**config.mk**
```make
export PLATFORM = ihp-sg13g2
export DESIGN_NAME = sync_fifo
export DESIGN_NICKNAME = d
export VERILOG_FILES = /design/src/rtl/sync_fifo.sv
export SDC_FILE = /design/constraint.sdc
export NUM_CORES = 1
export LEC_CHECK = 0
export ABC_AREA = 1
export ABC_CLOCK_PERIOD_IN_PS = 1200
export BUFFER_PORTS_ARGS = -buffer_cell sg13g2_buf_2
export CORE_AREA = 30 30 196 166
export CTS_CLUSTER_DIAMETER = 100
export DETAILED_ROUTE_END_ITERATION = 10
export DIE_AREA = 0 0 226 196
export GPL_TIMING_DRIVEN = 0
export PLACE_DENSITY = 0.53
export SYNTH_ARGS = -nofsm -noshare
export SYNTH_HDL_FRONTEND = slang
export SYNTH_SLANG_ARGS = --single-unit
```
**constraint.sdc**
```tcl
create_clock -name i_Clk -period 1.2 [get_ports i_Clk]
set_input_delay 0.06 -clock i_Clk [delete_from_list [all_inputs] [get_ports i_Clk]]
set_output_delay 0.06 -clock i_Clk [all_outputs]
set_load 0.01 [all_outputs]
```
**src/rtl/sync_fifo.sv**
```systemverilog
// sync_fifo: single-clock first-word-fall-through FIFO.
// The head word is always presented on o_Data while the FIFO is non-empty.
// i_Read pops that head word.
//
// Optional feature macro: FIFO_DIAG_EN
//   - defined:   the diagnostic ports carry the live state and both pointers.
//   - undefined: the diagnostic ports are tied to 0.
//
// Ports:
//   i_Clk             clock; all state updates on the rising edge
//   i_Rst             asynchronous reset, active low
//   i_Data_Valid      write strobe; word taken when not full
//   i_Data            write data
//   i_Read            pop strobe; head removed when not empty
//   o_Full            DEPTH words stored
//   o_Empty           no words stored
//   o_Data            head word (asynchronous read of the array)
//   o_Diag_State      0=EMPTY, 1=PARTIAL, 2=FULL
//   o_Diag_Buf_W_Addr next write slot
//   o_Diag_Buf_R_Addr head slot
module sync_fifo #(
    parameter int unsigned DEPTH      = 4,
    parameter int unsigned DATA_WIDTH = 17,
    parameter int unsigned ADDR_WIDTH = $clog2(DEPTH)
) (
    input  logic                  i_Clk,
    input  logic                  i_Rst,
    output logic                  o_Full,
    input  logic                  i_Data_Valid,
    input  logic [DATA_WIDTH-1:0] i_Data,
    output logic                  o_Empty,
    input  logic                  i_Read,
    output logic [DATA_WIDTH-1:0] o_Data,
    output logic [1:0]            o_Diag_State,
    output logic [ADDR_WIDTH-1:0] o_Diag_Buf_W_Addr,
    output logic [ADDR_WIDTH-1:0] o_Diag_Buf_R_Addr
);

    typedef enum logic [1:0] {
        ST_EMPTY   = 2'd0,
        ST_PARTIAL = 2'd1,
        ST_FULL    = 2'd2
    } state_t;

    state_t                r_state;
    logic [ADDR_WIDTH-1:0] r_w_addr;
    logic [ADDR_WIDTH-1:0] r_r_addr;
    logic [DATA_WIDTH-1:0] r_mem [DEPTH];

    logic                  w_wr_en;
    logic                  w_rd_en;
    logic [ADDR_WIDTH-1:0] w_w_addr_nxt;
    logic [ADDR_WIDTH-1:0] w_r_addr_nxt;

    // Accept decisions use the pre-edge state. Writes are refused when full
    // and reads are refused when empty, which covers simultaneous requests.
    assign w_wr_en      = i_Data_Valid && (r_state != ST_FULL);
    assign w_rd_en      = i_Read && (r_state != ST_EMPTY);
    assign w_w_addr_nxt = r_w_addr + ADDR_WIDTH'(1);
    assign w_r_addr_nxt = r_r_addr + ADDR_WIDTH'(1);

    // State and pointers; pointers wrap naturally modulo DEPTH
    always_ff @(posedge i_Clk or negedge i_Rst) begin
        if (!i_Rst) begin
            r_state  <= ST_EMPTY;
            r_w_addr <= '0;
            r_r_addr <= '0;
        end else begin
            if (w_wr_en) r_w_addr <= w_w_addr_nxt;
            if (w_rd_en) r_r_addr <= w_r_addr_nxt;
            case (r_state)
                ST_EMPTY: begin
                    if (w_wr_en) r_state <= ST_PARTIAL;
                end
                ST_PARTIAL: begin
                    // A simultaneous write and read leaves the occupancy unchanged
                    if (w_wr_en && !w_rd_en && (w_w_addr_nxt == r_r_addr))
                        r_state <= ST_FULL;
                    else if (w_rd_en && !w_wr_en && (w_r_addr_nxt == r_w_addr))
                        r_state <= ST_EMPTY;
                end
                ST_FULL: begin
                    if (w_rd_en) r_state <= ST_PARTIAL;
                end
                default: r_state <= ST_EMPTY;
            endcase
        end
    end

    // Storage words; each word is cleared on reset
    for (genvar g = 0; g < DEPTH; g++) begin : g_mem
        always_ff @(posedge i_Clk or negedge i_Rst) begin
            if (!i_Rst)
                r_mem[g] <= '0;
            else if (w_wr_en && (r_w_addr == ADDR_WIDTH'(g)))
                r_mem[g] <= i_Data;
        end
    end

    assign o_Data  = r_mem[r_r_addr];
    assign o_Empty = (r_state == ST_EMPTY);
    assign o_Full  = (r_state == ST_FULL);

`ifdef FIFO_DIAG_EN
    assign o_Diag_State      = r_state;
    assign o_Diag_Buf_W_Addr = r_w_addr;
    assign o_Diag_Buf_R_Addr = r_r_addr;
`else
    assign o_Diag_State      = 2'd0;
    assign o_Diag_Buf_W_Addr = '0;
    assign o_Diag_Buf_R_Addr = '0;
`endif

endmodule

```
# Word level (Yosys, flattened, before mapping)
# Cells that the tools add are included.
# word_totals
out_inout_bits	25
in_bits	21
reg_bits	74
elab_cells	46
# op_classes
reduce_logical	16
n_bitwise	1
eq_ne	11
n_addsub	2
mux	8
order_cmp	1
# op_table
op	n
$bmux W17 S2	1
$mux W17	2
$logic_and A1 B1 Y1	10
$mux W2	4
$eq A2 B2 Y1 const B	3
$pmux W2 S3	1
$add A2 B1 Y2 const B	2
$eq A2 B1 Y1 const B	2
$eq A2 B2 Y1	2
$logic_not A2 Y1	2
$ne A2 B1 Y1 const B	2
$ge A3 B3 Y1 const B	1
$ne A3 B3 Y1 const B	1
$not A2 Y3	1
$reduce_and A3 Y1	1
$logic_not A1 Y1	2
$ne A2 B2 Y1 const B	1
$reduce_bool A2 Y1	1

# Depth between registers and ports, before layout
# depth
ltp_word	8
ltp_mapped	9

# Least setup slack after synthesis
# No wires, ideal clock.
# synth_path
path_kind	reg-to-reg
startpoint	reg r_state[0]
endpoint	reg r_mem[10] (netlist name)
arrival_ns	0.724
period_less_slack_ns	0.851
required_time_ns	1.074
setup_slack_ns	0.349
stages_incl_launch_ff	9
cell_sequence	dfrbpq_1 inv_4 nand2_2 nand2_2 inv_4 nand3_1 buf_4 buf_8 o21ai_1
# synth_via
elab_chain_len	3
# synth_lines
item	line_no	rtl
from (decl)	45	state_t r_state;
from (signal assigned)	65	r_state <= ST_EMPTY;
from (signal assigned)	73	if (w_wr_en) r_state <= ST_PARTIAL;
from (signal assigned)	78	r_state <= ST_FULL;
$ne A2 B2 Y1	57	assign w_wr_en = i_Data_Valid && (r_state != ST_FULL);
$logic_and A1 B1 Y1	57	
$logic_and A1 B1 Y1	95	else if (w_wr_en && (r_w_addr == ADDR_WIDTH'(g)))
to (signal, indexed assignment)	96	r_mem[g] <= i_Data;
to (decl)	48	logic [DATA_WIDTH-1:0] r_mem [DEPTH];
# Every way passes these cells.
# A chain may end at the register's enable or synchronous reset.

# Worst setup path in the final report
# layout_path
startpoint	reg r_r_addr[1]
endpoint	out o_Data[4]
# layout_via
elab_chain_len	4
# layout_lines
item	line_no	rtl
from (decl)	47	logic [ADDR_WIDTH-1:0] r_r_addr;
from (signal assigned)	70	if (w_rd_en) r_r_addr <= w_r_addr_nxt;
$not A2 Y3 (implied by the code)	100	assign o_Data = r_mem[r_r_addr];
$bmux W17 S2	100	
$mux W17 (implied by the code) (2 in a row)	100	
to (decl)	33	output logic [DATA_WIDTH-1:0] o_Data,
# Every way passes these cells. The select of a mux whose other input is x is not followed.

==> impl_metrics.env <==
export IMPL_status="finished, violations left"
export IMPL_violations="max-fanout violations"
export IMPL_synthTopCellsByCount="o21ai_1 (123), nand2_1 (77), dfrbpq_1 (74)"
export IMPL_multiInputGateArea_um2=2200
export IMPL_ys_top_cells_by_area="dfrbpq_1 (56%), o21ai_1 (17%), nand2_1 (8.6%), buf_8 (4.3%), inv_1 (3.5%)"
export IMPL_via_per_inst=5.89
export IMPL_metal3WireLength_um=7140
export IMPL_core_area_um2=21900
export IMPL_slew_headroom_pct=89.6
export IMPL_pin_count=46
export IMPL_drv_fanout=1
export IMPL_ys_flop_type="dfrbpq_1"
export IMPL_fin_worst_skew_ns=0.00210
export IMPL_placed_cells=485
export IMPL_rows=35
export IMPL_drive_above_1_share_pct=22.6
export IMPL_setup_tns_ns=0
export IMPL_grt_pass1_wl_um=23900
export IMPL_clockBufferDepth=2
export IMPL_area_delta_synth_final_pct=32.6
export IMPL_grt_max_degree=17
export IMPL_cts_clk_slew_worst_paths_ns=0.03
export IMPL_synth_area_per_cell_um2=16.0
export IMPL_first_pass_iters=4
export IMPL_drt_iter0_markers=101
export IMPL_htree_num_levels=4
export IMPL_first_global_vias=3265
export IMPL_grt_overflow=0
export IMPL_die_height_um=196
export IMPL_tightest_slew_ns=0.261
export IMPL_routed_top_layer="Metal4"
export IMPL_antenna_cells=0
export IMPL_final_antenna_net_count=0
export IMPL_synth_top_cell_by_area="dfrbpq_1"
export IMPL_fin_area_um2=8630
export IMPL_worstSkewPairLatency_ns=0.29
export IMPL_netlist_area_um2=6510
export IMPL_die_width_um=226
export IMPL_min_path_type="in2reg"
export IMPL_track_usage_pct=4.87
export IMPL_initial_core_util_pct=29.7
export IMPL_yosysSeqAreaShare_pct=55.7
export IMPL_final_cells=526
export IMPL_drc=0
export IMPL_gp_congestion=0.496
export IMPL_min_period_ns=1.16
export IMPL_netlist_instances=406
export IMPL_postPlaceCellArea_um2=7160
export IMPL_path_class="reg2out"
export IMPL_worstSetupEndpointType="output pin"
export IMPL_hold_viol_final=0
export IMPL_p_leak_nw=897
export IMPL_num_vias=3097
export IMPL_die_area_um2=44300
export IMPL_tritoncts="done"
export IMPL_ys_ff_latch=74
export IMPL_utilization_pct=39.4
export IMPL_slew_viol_final=0
export IMPL_wl_metal2_um=8480
export IMPL_crit_slowest_cell="dfrbpq_2"
export IMPL_synth_top_cell_area_share_pct=55.7
export IMPL_cts_buffers=17
export IMPL_ys_warn_count=1
export IMPL_max_cap_violations=0
export IMPL_peakVddDrop_uv=12900
export IMPL_final_nets=543
export IMPL_path_cells="inv_2 -> buf_8 -> buf_8 -> buf_16 -> o21ai_1 -> o21ai_1 -> buf_2"
export IMPL_wirelength_um=15900
export IMPL_startpoint_type="flop"
export IMPL_cp_top_family="buffers and inverters"
export IMPL_io_buffers=39
export IMPL_cts_sinks=74
export IMPL_synthDistinctLibCells=16
export IMPL_arrival_ns=1.10
export IMPL_crit_buf_inv=5
export IMPL_finalSetupViolCount=0
export IMPL_place_hpwl_um=11900
export IMPL_critPathMaxFanout=8
export IMPL_clockRootBuffer="buf_8"
export IMPL_slowest_delay_ns=0.18
export IMPL_tap_cells=0
export IMPL_p_per_area_nw_per_um2=1440
export IMPL_synth_most_common_cell="o21ai_1"
export IMPL_required_ns=1.14
export IMPL_antenna_found_initial=0
export IMPL_rsz0062_at_grt="yes"
export IMPL_wl_metal4_um=260
export IMPL_regArea_um2=3630
export IMPL_fillCellCount=1376
export IMPL_fin_crit_sh_pct=96.6
export IMPL_wire_per_inst_um=30.2
export IMPL_fmax_mhz=862
-- cell usage in the layout (no fill, tap or decap), drive strengths merged --
master	Yosys	routed
tielo	1	6
nor3	1	1
nand3	6	6
inv	44	50
dfrbpq	74	74
a21oi	18	18
nor2	22	22
dlygate4sd3	0	8
o21ai	123	123
xnor2	6	6
buf	32	133
nand2	79	79
-- power breakdown --
group	switching, mW	internal (mW)	total [mW]
Sequential	0.402	4.91	5.31
Combinational	2.24	2.05	4.29
Clock	0.828	2.01	2.84
Total	3.47	8.97	12.4
-- state kept, by name, indices dropped and copies added (netlist names) --
signal	count
r_mem	68
r_r_addr	2
r_state	2
r_w_addr	2
-- per-layer routing --
layer	track usage [%]	vias to the layer above
Metal5	0	-
Metal4	0.0391	0
Metal3	8.08	49
Metal2	11.7	1430
Metal1	-	1618
-- worst paths after layout --
kind	from	endpoint	slack (ns)	cells after the start
max	r_r_addr[1]	o_Data[4]	0.04	7
min	i_Data[15]	r_mem[66]	0.01	3
max reg2reg	r_state[0]	r_mem[5]	0.09	9
min reg2reg	r_mem[56]	r_mem[56]	0.28	2
max in group asynchronous	i_Rst	r_mem[67]	0.38	4
min in group asynchronous	i_Rst	r_mem[62]	0.14	2
-- layout make-up --
type / instances / area share (%)
Multi-Input combinational cell: 255 / 25.5
Sequential cell: 74 / 42.0
Inverter: 44 / 2.98
Clock inverter: 6 / 0.378
Timing Repair Buffer: 92 / 12.7
Clock buffer: 17 / 8.68
Buffer: 32 / 7.27
Tie cell: 6 / 0.504
-- what timing repair did --
item / 4_1_cts / 5_1_grt
pin swaps: 2 / 3
setup buffers: 3 / 7
setup endpoints to repair: 40 / 67
endpoints found under the hold margin: 11 / 1
hold buffers: 7 / 1
gates resized for setup: 66 / 19
-- tightest hold or removal path: cells and delay by family --
kind | cells | cell delay [ns]
AOI/OAI and AO/OA | 1 | 0.07
buffers and inverters | 2 | 0.13
-- through the flow --
stage	worst slack, ns	power, mW	hold WS [ns]
after floorplan	0.349	7.29	0.157
after global placement	-0.0309	8.50	0.277
after detailed placement	-0.175	8.75	0.281
after CTS	0.00369	12.3	0.00107
after global routing	-0.0455	13.1	0.00130
final	0.0404	12.4	0.0114
-- kinds of logic (layout without fill, tap and decap cells) --
| logic type | count (synthesis) | in the layout | share of synthesized area, % |
|---|---|---|---|
| compound gates | 141 | 141 | 19.6 |
| simple gates | 108 | 108 | 12.3 |
| buf+inv | 76 | 191 | 10.9 |
| flops | 74 | 74 | 55.7 |
| xor+xnor | 6 | 6 | 1.34 |
| other cells | 1 | 6 | 0.111 |
Power figures use the tool's default switching activity.
